## config.mk

```make
export PLATFORM = asap7
export DESIGN_NAME = pipe_hazard_ctrl
export DESIGN_NICKNAME = d
export VERILOG_FILES = /design/src/rtl/pipe_hazard_pkg.sv /design/src/rtl/pipe_hazard_ctrl_hz_stage_tag.sv /design/src/rtl/pipe_hazard_ctrl.sv
export SDC_FILE = /design/constraint.sdc
export NUM_CORES = 1
export LEC_CHECK = 0
export BUFFER_PORTS_ARGS = -buffer_cell BUFx2_ASAP7_75t_R
export CAP_MARGIN = 40
export CORE_ASPECT_RATIO = 1.25
export CORE_UTILIZATION = 40
export CORNER = WC
export CTS_BUF_LIST = BUFx2_ASAP7_75t_R
export DETAILED_ROUTE_END_ITERATION = 10
export PLACE_DENSITY = 0.69
export SYNTH_ARGS = -nofsm -noshare
export SYNTH_HDL_FRONTEND = slang
export SYNTH_SLANG_ARGS = --single-unit
export TNS_END_PERCENT = 100
```

## constraint.sdc

```tcl
# times in ps, capacitances in fF
create_clock -name clk_i -period 480 [get_ports clk_i]
set_input_delay 96 -clock clk_i [delete_from_list [all_inputs] [get_ports clk_i]]
set_output_delay 96 -clock clk_i [all_outputs]
set_load 2 [all_outputs]
```

## src/rtl/pipe_hazard_pkg.sv

```systemverilog
// +------------------------------------------------------------------+
// | pipe_hazard_pkg : shared types for the pipeline hazard controller|
// | Rev 1.0                                                          |
// +------------------------------------------------------------------+
`default_nettype none

package pipe_hazard_pkg;

  // Tag register fields are sized for the widest supported register file.
  localparam int RA_W_MAX = 8;

  typedef enum logic [1:0] {
    FWD_REG = 2'b00,
    FWD_WB  = 2'b01,
    FWD_MEM = 2'b10
  } fwd_sel_t;

  typedef enum logic [1:0] {
    HZ_RUN    = 2'd0,
    HZ_STALL  = 2'd1,
    HZ_FLUSH  = 2'd2,
    HZ_FREEZE = 2'd3
  } hz_state_t;

  typedef struct packed {
    logic                valid;
    logic [RA_W_MAX-1:0] rd;
    logic                regwrite;
    logic                memread;
    logic                memwrite;
    logic [RA_W_MAX-1:0] rs;
    logic [RA_W_MAX-1:0] rt;
  } stage_tag_t;

  localparam int TAG_W = $bits(stage_tag_t);

  // regwrite is only ever set with a non-zero rd, so source 0 can never hit.
  function automatic logic tag_hit(stage_tag_t t, logic [RA_W_MAX-1:0] src);
    return t.valid & t.regwrite & (t.rd == src);
  endfunction

  function automatic fwd_sel_t fwd_pick(logic mem_hit, logic wb_hit);
    if (mem_hit) return FWD_MEM;
    if (wb_hit)  return FWD_WB;
    return FWD_REG;
  endfunction

endpackage

`default_nettype wire

```

## src/rtl/pipe_hazard_ctrl_hz_stage_tag.sv

```systemverilog
// +------------------------------------------------------------------+
// | hz_stage_tag : one pipeline-stage tag register, enable + bubble  |
// | Rev 1.0                                                          |
// +------------------------------------------------------------------+
`default_nettype none

module hz_stage_tag
  import pipe_hazard_pkg::*;
(
  input  logic             clk_i,
  input  logic             rst_n_i,
  input  logic             en_i,
  input  logic             bubble_i,
  input  logic [TAG_W-1:0] tag_i,
  output logic [TAG_W-1:0] tag_o
);

  logic [TAG_W-1:0] tag_d;
  logic [TAG_W-1:0] tag_q;

  always_comb begin
    tag_d = tag_q;
    if (en_i) begin
      tag_d = bubble_i ? '0 : tag_i;
    end
  end

  always_ff @(posedge clk_i or negedge rst_n_i) begin
    if (!rst_n_i) begin
      tag_q <= '0;
    end else begin
      tag_q <= tag_d;
    end
  end

  assign tag_o = tag_q;

endmodule

`default_nettype wire

```

## src/rtl/pipe_hazard_ctrl.sv

```systemverilog
// +------------------------------------------------------------------+
// | pipe_hazard_ctrl : 5-stage pipeline hazard / forwarding control  |
// | Optional perf counters: define HZ_PERF_EN.        Rev 1.0        |
// +------------------------------------------------------------------+
`default_nettype none

module pipe_hazard_ctrl
  import pipe_hazard_pkg::*;
#(
  parameter int RA_W         = 5,
  parameter int BRANCH_IN_ID = 1,
  parameter int WAIT_MAX     = 255,
  parameter int CNT_W        = 16
) (
  input  logic             clk_i,
  input  logic             rst_n_i,
  input  logic             id_valid_i,
  input  logic [RA_W-1:0]  id_rs_i,
  input  logic             id_rs_used_i,
  input  logic [RA_W-1:0]  id_rt_i,
  input  logic             id_rt_used_i,
  input  logic [RA_W-1:0]  id_rd_i,
  input  logic             id_regwrite_i,
  input  logic             id_memread_i,
  input  logic             id_memwrite_i,
  input  logic             id_branch_i,
  input  logic             br_taken_i,
  input  logic             dmem_ready_i,
  output logic             pc_write_o,
  output logic             if_id_write_o,
  output logic             if_id_flush_o,
  output logic             id_ex_write_o,
  output logic             id_ex_bubble_o,
  output logic             ex_mem_write_o,
  output logic             mem_wb_bubble_o,
  output logic [1:0]       fwd_a_o,
  output logic [1:0]       fwd_b_o,
  output logic             id_fwd_a_o,
  output logic             id_fwd_b_o,
  output logic             err_o,
  output logic [CNT_W-1:0] stall_cnt_o,
  output logic [CNT_W-1:0] flush_cnt_o
);

  localparam int   WAIT_W = $clog2(WAIT_MAX + 1);
  localparam logic BR_ID  = (BRANCH_IN_ID != 0);

  stage_tag_t       id_tag, ex_tag, mem_tag, wb_tag;
  logic [TAG_W-1:0] ex_bits, mem_bits, wb_bits;
  hz_state_t        hz_state;
  logic             tag_en;
  logic             freeze, load_use, br_stall, ex_hits_id, mem_hits_id;
  logic [WAIT_W-1:0] mem_wait_d, mem_wait_q;
  logic             err_d, err_q;

  // Unread sources are stored as register 0 so they never match.
  always_comb begin
    id_tag          = '0;
    id_tag.valid    = id_valid_i;
    id_tag.rd       = RA_W_MAX'(id_rd_i);
    id_tag.regwrite = id_regwrite_i & (id_rd_i != '0);
    id_tag.memread  = id_memread_i;
    id_tag.memwrite = id_memwrite_i;
    id_tag.rs       = id_rs_used_i ? RA_W_MAX'(id_rs_i) : '0;
    id_tag.rt       = id_rt_used_i ? RA_W_MAX'(id_rt_i) : '0;
  end

  assign ex_tag  = ex_bits;
  assign mem_tag = mem_bits;
  assign wb_tag  = wb_bits;

  assign ex_hits_id  = id_valid_i & (tag_hit(ex_tag, id_tag.rs)  | tag_hit(ex_tag, id_tag.rt));
  assign mem_hits_id = id_valid_i & (tag_hit(mem_tag, id_tag.rs) | tag_hit(mem_tag, id_tag.rt));
  assign load_use    = ex_hits_id & ex_tag.memread;
  assign br_stall    = BR_ID & id_branch_i & (ex_hits_id | (mem_hits_id & mem_tag.memread));
  assign freeze      = mem_tag.valid & (mem_tag.memread | mem_tag.memwrite) & ~dmem_ready_i;

  always_comb begin
    if (freeze) begin
      hz_state = HZ_FREEZE;
    end else if (load_use | br_stall) begin
      hz_state = HZ_STALL;
    end else if (br_taken_i) begin
      hz_state = HZ_FLUSH;
    end else begin
      hz_state = HZ_RUN;
    end
  end

  always_comb begin
    pc_write_o      = 1'b1;
    if_id_write_o   = 1'b1;
    if_id_flush_o   = 1'b0;
    id_ex_write_o   = 1'b1;
    id_ex_bubble_o  = 1'b0;
    ex_mem_write_o  = 1'b1;
    mem_wb_bubble_o = 1'b0;
    case (hz_state)
      HZ_FREEZE: begin
        pc_write_o      = 1'b0;
        if_id_write_o   = 1'b0;
        id_ex_write_o   = 1'b0;
        ex_mem_write_o  = 1'b0;
        mem_wb_bubble_o = 1'b1;
      end
      HZ_STALL: begin
        pc_write_o     = 1'b0;
        if_id_write_o  = 1'b0;
        id_ex_bubble_o = 1'b1;
      end
      HZ_FLUSH: begin
        if_id_flush_o  = 1'b1;
        id_ex_bubble_o = ~BR_ID;
      end
      default: ;
    endcase
  end

  assign tag_en = (hz_state != HZ_FREEZE);

  hz_stage_tag u_ex_tag  (.clk_i(clk_i), .rst_n_i(rst_n_i), .en_i(tag_en),
                          .bubble_i(id_ex_bubble_o), .tag_i(id_tag),   .tag_o(ex_bits));
  hz_stage_tag u_mem_tag (.clk_i(clk_i), .rst_n_i(rst_n_i), .en_i(tag_en),
                          .bubble_i(1'b0),           .tag_i(ex_bits),  .tag_o(mem_bits));
  hz_stage_tag u_wb_tag  (.clk_i(clk_i), .rst_n_i(rst_n_i), .en_i(tag_en),
                          .bubble_i(1'b0),           .tag_i(mem_bits), .tag_o(wb_bits));

  assign fwd_a_o    = fwd_pick(tag_hit(mem_tag, ex_tag.rs), tag_hit(wb_tag, ex_tag.rs));
  assign fwd_b_o    = fwd_pick(tag_hit(mem_tag, ex_tag.rt), tag_hit(wb_tag, ex_tag.rt));
  assign id_fwd_a_o = BR_ID & tag_hit(mem_tag, id_tag.rs);
  assign id_fwd_b_o = BR_ID & tag_hit(mem_tag, id_tag.rt);

  // err_o rises on the edge that closes the WAIT_MAX-th consecutive wait cycle.
  always_comb begin
    mem_wait_d = '0;
    err_d      = err_q;
    if (freeze) begin
      mem_wait_d = mem_wait_q;
      if (mem_wait_q != WAIT_W'(WAIT_MAX)) begin
        mem_wait_d = mem_wait_q + WAIT_W'(1);
      end
      if (mem_wait_q >= WAIT_W'(WAIT_MAX - 1)) begin
        err_d = 1'b1;
      end
    end
  end

  always_ff @(posedge clk_i or negedge rst_n_i) begin
    if (!rst_n_i) begin
      mem_wait_q <= '0;
      err_q      <= 1'b0;
    end else begin
      mem_wait_q <= mem_wait_d;
      err_q      <= err_d;
    end
  end

  assign err_o = err_q;

`ifdef HZ_PERF_EN
  logic [CNT_W-1:0] stall_cnt_d, stall_cnt_q;
  logic [CNT_W-1:0] flush_cnt_d, flush_cnt_q;

  always_comb begin
    stall_cnt_d = stall_cnt_q;
    flush_cnt_d = flush_cnt_q;
    if (((hz_state == HZ_STALL) || (hz_state == HZ_FREEZE)) && !(&stall_cnt_q)) begin
      stall_cnt_d = stall_cnt_q + CNT_W'(1);
    end
    if ((hz_state == HZ_FLUSH) && !(&flush_cnt_q)) begin
      flush_cnt_d = flush_cnt_q + CNT_W'(1);
    end
  end

  always_ff @(posedge clk_i or negedge rst_n_i) begin
    if (!rst_n_i) begin
      stall_cnt_q <= '0;
      flush_cnt_q <= '0;
    end else begin
      stall_cnt_q <= stall_cnt_d;
      flush_cnt_q <= flush_cnt_d;
    end
  end

  assign stall_cnt_o = stall_cnt_q;
  assign flush_cnt_o = flush_cnt_q;
`else
  assign stall_cnt_o = '0;
  assign flush_cnt_o = '0;
`endif

  logic unused_tag_bits;
  assign unused_tag_bits = ^{ex_tag.memwrite, mem_tag.rs, mem_tag.rt,
                             wb_tag.memread, wb_tag.memwrite, wb_tag.rs, wb_tag.rt};

endmodule

`default_nettype wire
```

==> impl_metrics.ini, run 1 <==
[grt]
grt_overflow = 0
track_usage_pct = 7.21
grt_pass1_vias = 3096
grt_start_max_net_pins = 38
grt_pass1_wl_um = 1390

[critical_path]
critical_path_class = reg -> out
cp.required_ps = 384
start_kind = flip-flop
crit_path_cell_trace = XNOR2x1, OR4x1, AO33x2, OR3x1, AND4x2, AND2x4, BUFx6f
cp.arrival_ps = 524
cp-end-kind = primary output
crit_slowest_cell = DFFASRHQNx1
path_buf_inv = 1
cp_max_fo = 5
cpPeakStageDelay_ps = 127
crit_family = simple AND/OR/NAND/NOR gates

[timing]
hold_violations = 0
rsz0062_at_grt = yes
slew_headroom_pct = 49.3
post-route-min-period_ps = 620
max_freq_mhz = 1610
tns_ps = -1118
finalSetupViolCount = 25
skew_ps = 9.03
period_share_pct = 129
tightest_slew_ps = 162
drv_slew = 0
timing.final.ws_setup_ps = -140

[detailed_routing]
initialDrtViolationCount = 72
via_per_inst = 6.04
route.m4.wl_um = 89
ant_nets = 0
routed_wl_um = 895
first_pass_iters = 4
wl_m3_um = 466
wirelength_m2_um = 292
num_vias = 3158
drc = 0
wl_per_cell_um = 1.71

[clock_tree]
cts_max_path_buffers = 2
insertion_delay_ps = 85
cts_hold_buf = 0
cts-root-buf = BUFx2
clk_transition_reported_paths_ps = 64
h-tree-depth = 2
cts.sinks = 44
cts_buffers = 5
tritoncts = built

[run]
maxCapViolations = 0

[die]
die_h_um = 13.6
dieArea_um2 = 153
die_w_um = 11.3
start_util_pct = 41.1
ios = 72
rows = 42
core_um2 = 105

[finish]
nFillCells = 583
drive_above_1_share_pct = 38.7
syn_to_final_growth_pct = 21.1
nNetsFinal = 464
n_antenna_cell = 0
postLayoutCellArea_um2 = 52.1

[synth]
ys_seq_area_share_pct = 38.8
ys.flop_type = DFFASRHQNx1
yosysTopAreaCell = DFFASRHQNx1
syn_inst = 322
async_flop_share_pct = 100
netlist_top_cells_count = DFFASRHQNx1 (44), BUFx2 (43), INVx1 (37)
ys_top_cells_by_area = DFFASRHQNx1 (39%), BUFx2 (7.3%), AO32x1 (5.4%)
synth_area_um2 = 43.0
yosysWarnings = 1
ys_ff_latch = 44
syn_area_per_cell_um2 = 0.134
synth_most_common_cell = DFFASRHQNx1
synth.distinct_cells = 37
synth_top_area_share_pct = 38.8

[hold_path]
hold_path.class = in -> async

[power_and_ir_drop]
powerDensity_mw_per_mm2 = 8040
ir_worst_vdd_mv = 2.77
leakage_uw = 0.477

[placed_design]
io_buffers = 39
dp_hpwl_um = 691
dp_slack_ps = -75.8
place.gp.congestion = 0.570
placed_area_um2 = 49.1

[status]
outcome = finished, violations left
violations = setup timing
[layer usage]
metal	GRT usage (%)	up-vias	share of wire, %
M1	-	1206	-
M6	0	0	0
M2	13.6	1717	33
M7	0	-	0
M4	2.76	41	9.9
M3	15.6	192	52
M5	3.10	2	5.1
[worst reg2reg max path: cells and delay by family, from the launching register on]
kind,cells,stage delay [ps]
xor+xnor,1,43
simple gates,3,148
flops,1,127
compound gates,2,112
buf+inv,2,67
[worst paths after layout]
kind	from	endpoint	slack (ps)	cells past startpoint
worst max-delay path	u_mem_tag.tag_o[22]	if_id_flush_o	-140	7
worst min-delay path	rst_n_i	err_o	23	1
worst max register to register	u_mem_tag.tag_o[22]	u_ex_tag.tag_o[23]	-20	8
worst min register to register	err_o	err_o	80	1
max in group asynchronous	rst_n_i	u_mem_tag.tag_o[21]	309	2
min in group clk_i	id_memread_i	u_ex_tag.tag_o[17]	28	2
[flip-flops by register name, summed over array words and instances, names as in the netlist]
name and flops:
u_mem_tag.tag_o 9, u_wb_tag.tag_o 7, mem_wait_q 8, u_ex_tag.tag_o 19
err_o 1
[cell type report]
| type | count | area [um^2] | area share (%) |
|---|---|---|---|
| Clock buffer | 6 | 0.437 | 0.839 |
| Clock inverter | 2 | 0.146 | 0.280 |
| Tie cell | 76 | 3.32 | 6.38 |
| Timing Repair Buffer | 103 | 8.28 | 15.9 |
| Tap cell | 84 | 2.45 | 4.70 |
| Multi-Input combinational cell | 170 | 19.1 | 36.6 |
| Inverter | 38 | 1.74 | 3.33 |
| Sequential cell | 44 | 16.7 | 32.0 |
[kinds of logic after synthesis]
kind of cell	share of synthesized area (%)
buffers and inverters	16.9
AOI/OAI and AO/OA	16.9
DFF	38.8
other	0.203
xor gates and xnor gates	8.98
and+or+nand+nor	18.3
[layout by cell type (no fill, tap or decap), drive strengths merged, types with 10 or more instances in the layout]
cell type / instances
AND2: 10
AND3: 11
AO32: 20
BUF: 109
DFFASRHQN: 44
INV: 40
NAND2: 22
OA21: 15
OR4: 10
TIEHI: 44
TIELO: 32
XNOR2: 15
[stage by stage]
stage | total power (uW) | cells | hold WS, ps | util (%)
floorplan | 323 | 396 | 67.8 | -
global placement | 350 | 492 | 81.5 | 46.9
detailed placement | 352 | 492 | 81.5 | 46.9
CTS | 405 | 510 | 24.5 | 48.6
global route | 436 | 523 | 16.0 | 49.8
finish | 419 | 523 | 22.8 | 49.8
[what timing repair did]
item | 4_1_cts | 5_1_grt
endpoints found under the setup margin | 28 | 28
pin swaps | 11 | 7
setup buffers | 10 | 12
gates cloned | 0 | 1
gates resized for setup | 23 | 13
[power breakdown]
part	switching [uW]	internal [uW]
logic	105	134
clock network	27.9	11.3
registers	26.0	114
total	159	260
Power figures use the tool's default switching activity.
==> inputs of run 2 (changes only) <==
--- a/config.mk
+++ b/config.mk
@@ -13,6 +13,8 @@
 export CTS_BUF_LIST = BUFx2_ASAP7_75t_R
 export DETAILED_ROUTE_END_ITERATION = 10
 export PLACE_DENSITY = 0.69
+export SETUP_SLACK_MARGIN = 50.0
+export SKIP_CTS_REPAIR_TIMING = 1
 export SYNTH_ARGS = -nofsm -noshare
 export SYNTH_HDL_FRONTEND = slang
 export SYNTH_SLANG_ARGS = --single-unit
==> impl_metrics.ini, run 2 (same netlist as run 1, synthesis figures left out) <==
[power_and_ir_drop]
finalPower_uw = 434
powerDensity_mw_per_mm2 = 8130
ir_worst_vdd_mv = 2.92
leakage_uw = 0.506

[finish]
syn_to_final_growth_pct = 24.0
n_antenna_cell = 0
drive_above_1_share_pct = 39.6
nNetsFinal = 470
layout_commonest_cell = BUFx2
largest_register_ffs = 19
nFillCells = 556
mostFrequentLayoutCells = BUFx2 (81), DFFASRHQNx1 (44), TIEHIx1 (44), INVx1 (34), TIELOx1 (32)

[timing]
timing.final.ws_setup_ps = -137
finalSetupViolCount = 29
post-route-min-period_ps = 617
tns_ps = -1095
drv_slew = 0
slew_headroom_pct = 53.9
period_share_pct = 128
rsz0062_at_grt = yes
tightest_slew_ps = 148
hold_violations = 0
hold_slack_ps = 22.4
skew_ps = 8.41
max_freq_mhz = 1620

[die]
start_util_pct = 41.1
dieArea_um2 = 153
die_w_um = 11.3
die_h_um = 13.6
rows = 42
core_um2 = 105
ios = 72

[critical_path]
r2r_setup_slack_ps = -20
cp.required_ps = 384
r2r_cells = 8
start_kind = flip-flop
cp_max_fo = 4
cp-end-kind = primary output
critical_path_class = reg -> out
cp.arrival_ps = 521

[hold_path]
hold_path.class = in -> async

[grt]
grt_start_max_net_pins = 38
grt_pass1_vias = 2895
track_usage_pct = 7.00
grt_pass1_wl_um = 1360
grt_overflow = 0

[clock_tree]
h-tree-depth = 2
insertion_delay_ps = 83
cts_buffers = 5
cts.sinks = 44
cts-root-buf = BUFx2
cts_max_path_buffers = 2
tritoncts = built
clk_transition_reported_paths_ps = 62

[detailed_routing]
via_per_inst = 6.05
wl_m3_um = 466
num_vias = 3203
wl_per_cell_um = 1.70
routed_wl_um = 900
route.m4.wl_um = 89
ant_nets = 0
top_layer_used = M5
first_pass_iters = 4
initialDrtViolationCount = 85
wirelength_m2_um = 303
drc = 0

[placed_design]
place.gp.congestion = 0.590
dp_hpwl_um = 694
io_buffers = 39

[run]
maxCapViolations = 0

[status]
outcome = finished, violations left
violations = setup timing
## run 2: final timing paths
kind / startpoint / endpoint
min in group clk_i: id_memread_i / u_ex_tag.tag_o[17]
worst max register to register: u_mem_tag.tag_o[22] / u_ex_tag.tag_o[20]
worst min-delay path: rst_n_i / mem_wait_q[4]
max in group asynchronous: rst_n_i / u_mem_tag.tag_o[21]
worst max-delay path: u_ex_tag.tag_o[21] / if_id_flush_o
worst min register to register: err_o / err_o
## run 2: through the flow
step | setup slack [ps] | instance area (um^2) | std cells | utilization [%]
after detailed placement | -72.0 | 49.4 | 494 | 47.1
after global routing | -156 | 53.4 | 529 | 51.0
after global placement | -69.4 | 49.4 | 494 | 47.1
final | -137 | 53.4 | 529 | 51.0
after CTS | -145 | 50.0 | 502 | 47.7
after floorplan | -53.2 | 46.4 | 396 | -
## run 2: layer usage
metal | up-vias | GRT usage, %
M1 | 1217 | -
M2 | 1759 | 14.1
M3 | 189 | 14.8
M4 | 38 | 2.47
M5 | 0 | 2.72
M6 | 0 | 0
M7 | - | 0
## run 2: final cells by class
cell class | count | area [um^2] | share of cell area (%)
clock inverters | 2 | 0.146 | 0.273
multi-input cells | 170 | 19.1 | 35.8
tie cells | 76 | 3.32 | 6.23
inverters | 38 | 1.75 | 3.28
well taps | 84 | 2.45 | 4.59
flip-flops and latches | 44 | 16.7 | 31.2
clock buffers | 6 | 0.437 | 0.819
repair buffers | 109 | 9.46 | 17.7
## run 2: critical path, stage by stage, from the launching register on
cell	delay (ps)
DFFASRHQNx1	120
BUFx6f	40
AOI21x1	12
OR4x1	52
OR5x1	73
AO22x2	44
AND4x2	38
AND2x4	32
BUFx6f	25
## run 2: where the power goes
group          switching (uW)  leakage, uW  internal, uW
Clock                    27.4      0.00778          11.3
Sequential               29.3        0.102           114
Combinational             105        0.397           146
Total                     162        0.506           272
==> inputs of run 3 (changes only) <==
--- a/config.mk
+++ b/config.mk
@@ -5,6 +5,7 @@
 export SDC_FILE = /design/constraint.sdc
 export NUM_CORES = 1
 export LEC_CHECK = 0
+export ABC_AREA = 1
 export BUFFER_PORTS_ARGS = -buffer_cell BUFx2_ASAP7_75t_R
 export CAP_MARGIN = 40
 export CORE_ASPECT_RATIO = 1.25
==> impl_metrics.ini, run 3 <==
[synth]
async_flop_share_pct = 100
synth.distinct_cells = 31
ys_seq_area_share_pct = 36.2
ys_top_cells_by_area = DFFASRHQNx1 (36%), XOR2x2 (8.0%), OAI21x1 (7.6%)
yosysTopAreaCell = DFFASRHQNx1
synth_most_common_cell = INVx1
syn_area_per_cell_um2 = 0.131
netlist_top_cells_count = INVx1 (49), BUFx2 (46), DFFASRHQNx1 (44)
ys.flop_type = DFFASRHQNx1
ys_ff_latch = 44
yosysWarnings = 1
syn_inst = 351
synth_area_um2 = 46.1
synth_top_area_share_pct = 36.2

[die]
rows = 44
ios = 72
core_um2 = 114
die_w_um = 11.6
die_h_um = 14.0
start_util_pct = 40.6
dieArea_um2 = 162

[timing]
finalSetupViolCount = 31
tightest_slew_ps = 177
period_share_pct = 120
tns_ps = -1090
skew_ps = 10.3
hold_violations = 0
max_freq_mhz = 1740
rsz0062_at_grt = yes
slew_headroom_pct = 44.7
timing.final.ws_setup_ps = -95.9
post-route-min-period_ps = 576
drv_slew = 0
hold_slack_ps = 17.2

[finish]
n_antenna_cell = 0
drive_above_1_share_pct = 34.4
largest_register_ffs = 19
mostFrequentLayoutCells = BUFx2 (80), INVx1 (47), DFFASRHQNx1 (44), TIEHIx1 (44), NOR2x1 (33)
nNetsFinal = 502
postLayoutCellArea_um2 = 57.2
layout_commonest_cell = BUFx2
syn_to_final_growth_pct = 24.1

[grt]
grt_overflow = 0
grt_pass1_wl_um = 1380
grt_start_max_net_pins = 27
grt_pass1_vias = 3028
track_usage_pct = 6.61

[hold_path]
whs_path_depth = 3
holdPathEnd = u_ex_tag.tag_o[18]
hold_path_startpoint = id_regwrite_i
hold_path.class = in -> reg

[critical_path]
r2r_setup_slack_ps = -19
crit_path_cell_trace = INVx2, NOR2x1, NOR3x1, NAND3x1, AOI21x1, NOR2x2, OAI21x1, NOR2x1, BUFx3
crit_path_frequent_cell = NOR2x1
critical_path_class = reg -> out
cp_max_fo = 4
crit_slowest_cell = DFFASRHQNx1
r2r_cells = 9
cp.required_ps = 384
crit-reg2reg-launch = u_mem_tag.tag_o[22]
crit_family = flip-flops
rr_endpoint = u_ex_tag.tag_o[2]
cp.arrival_ps = 480
path_buf_inv = 2
start_kind = flip-flop
cp-end-kind = primary output
cpPeakStageDelay_ps = 129

[status]
outcome = finished, violations left
violations = setup timing

[run]
maxCapViolations = 0

[clock_tree]
cts.sinks = 44
tritoncts = built
clk_transition_reported_paths_ps = 72
cts-root-buf = BUFx2
cts_max_path_buffers = 2
cts_buffers = 5
insertion_delay_ps = 89
h-tree-depth = 2

[detailed_routing]
routed_wl_um = 901
first_pass_iters = 2
wl_per_cell_um = 1.59
initialDrtViolationCount = 37
via_per_inst = 5.58
wirelength_m2_um = 311
route.m4.wl_um = 78
ant_nets = 0
drc = 0
wl_m3_um = 478
num_vias = 3155

[placed_design]
placed_area_um2 = 53.7
io_buffers = 39
place.gp.congestion = 0.580
dp_hpwl_um = 689

[power_and_ir_drop]
powerDensity_mw_per_mm2 = 7490
leakage_uw = 0.554
ir_worst_vdd_mv = 1.98
-- run 3: cell count changes after synthesis, sizes merged, moves of 11 or more --
cell,delta
XNOR2,-11
BUF,-15
OAI21,+28
NAND2,+14
AO32,-20
INV,+15
XOR2,+14
NOR2,+27
-- run 3: layout make-up --
| type | instances | area, um^2 |
|---|---|---|
| inverter | 53 | 2.48 |
| fill | 596 | 56.3 |
| timing repair buffer | 97 | 8.37 |
| clock inverter | 3 | 0.277 |
| sequential | 44 | 16.7 |
| clock buffer | 5 | 0.365 |
| tie | 76 | 3.32 |
| multi-input combinational | 199 | 23.2 |
| tap | 88 | 2.57 |
-- run 3: where the power goes --
group	switching, uW	total (uW)	internal (uW)
Combinational	123	246	123
Clock	30.9	42.4	11.5
Sequential	28.8	140	111
-- run 3: worst register-to-register path, delay by kind of cell (launching register included) --
family,cells,stage delay (ps)
buffers and inverters,2,137
AO/OA/AOI/OAI,4,121
AND/OR/NAND/NOR,3,90
flip-flops,1,119
-- run 3: worst max-delay path by stage --
| stage | endpoint | depth (start not counted) | slack (ps) | start |
|---|---|---|---|---|
| global route | if_id_flush_o | 9 | -126 | u_mem_tag.tag_o[21] |
| finish | if_id_flush_o | 9 | -96 | u_mem_tag.tag_o[21] |
| CTS | if_id_flush_o | 9 | -117 | u_mem_tag.tag_o[23] |
| detailed placement | u_ex_tag.tag_o[3] | 10 | -76 | id_rs_used_i |
| floorplan | pc_write_o | 13 | -22 | id_rt_used_i |
| global placement | u_ex_tag.tag_o[1] | 10 | -68 | id_rs_used_i |
-- run 3: layer usage --
metal	vias to the layer above	share of wire, %	GRT usage (%)
M7	-	0	0
M2	1721	35	13.0
M4	38	8.7	2.33
M1	1231	-	-
M6	0	0	0
M3	165	53	14.3
M5	0	3.7	2.38
-- run 3: metrics by stage --
step                      std cells  power, uW  util (%)  setup WS, ps
final                           565        429      50.4         -95.9
after global routing            565        447      50.4          -126
after CTS                       547        399      47.8          -117
after detailed placement        539        357      47.3         -75.7
after global placement          539        355      47.3         -67.7
after floorplan                 425        325         -         -21.6
-- run 3: kinds of logic (layout without fill, tap and decap cells) --
kind of cell / count (synthesis) / in the layout / share of synthesized area [%]
compound gates: 69 / 69 / 16.8
other cells: 2 / 76 / 0.190
xor+xnor: 27 / 27 / 9.39
buf+inv: 106 / 158 / 14.7
simple gates: 103 / 103 / 22.8
flops: 44 / 44 / 36.2
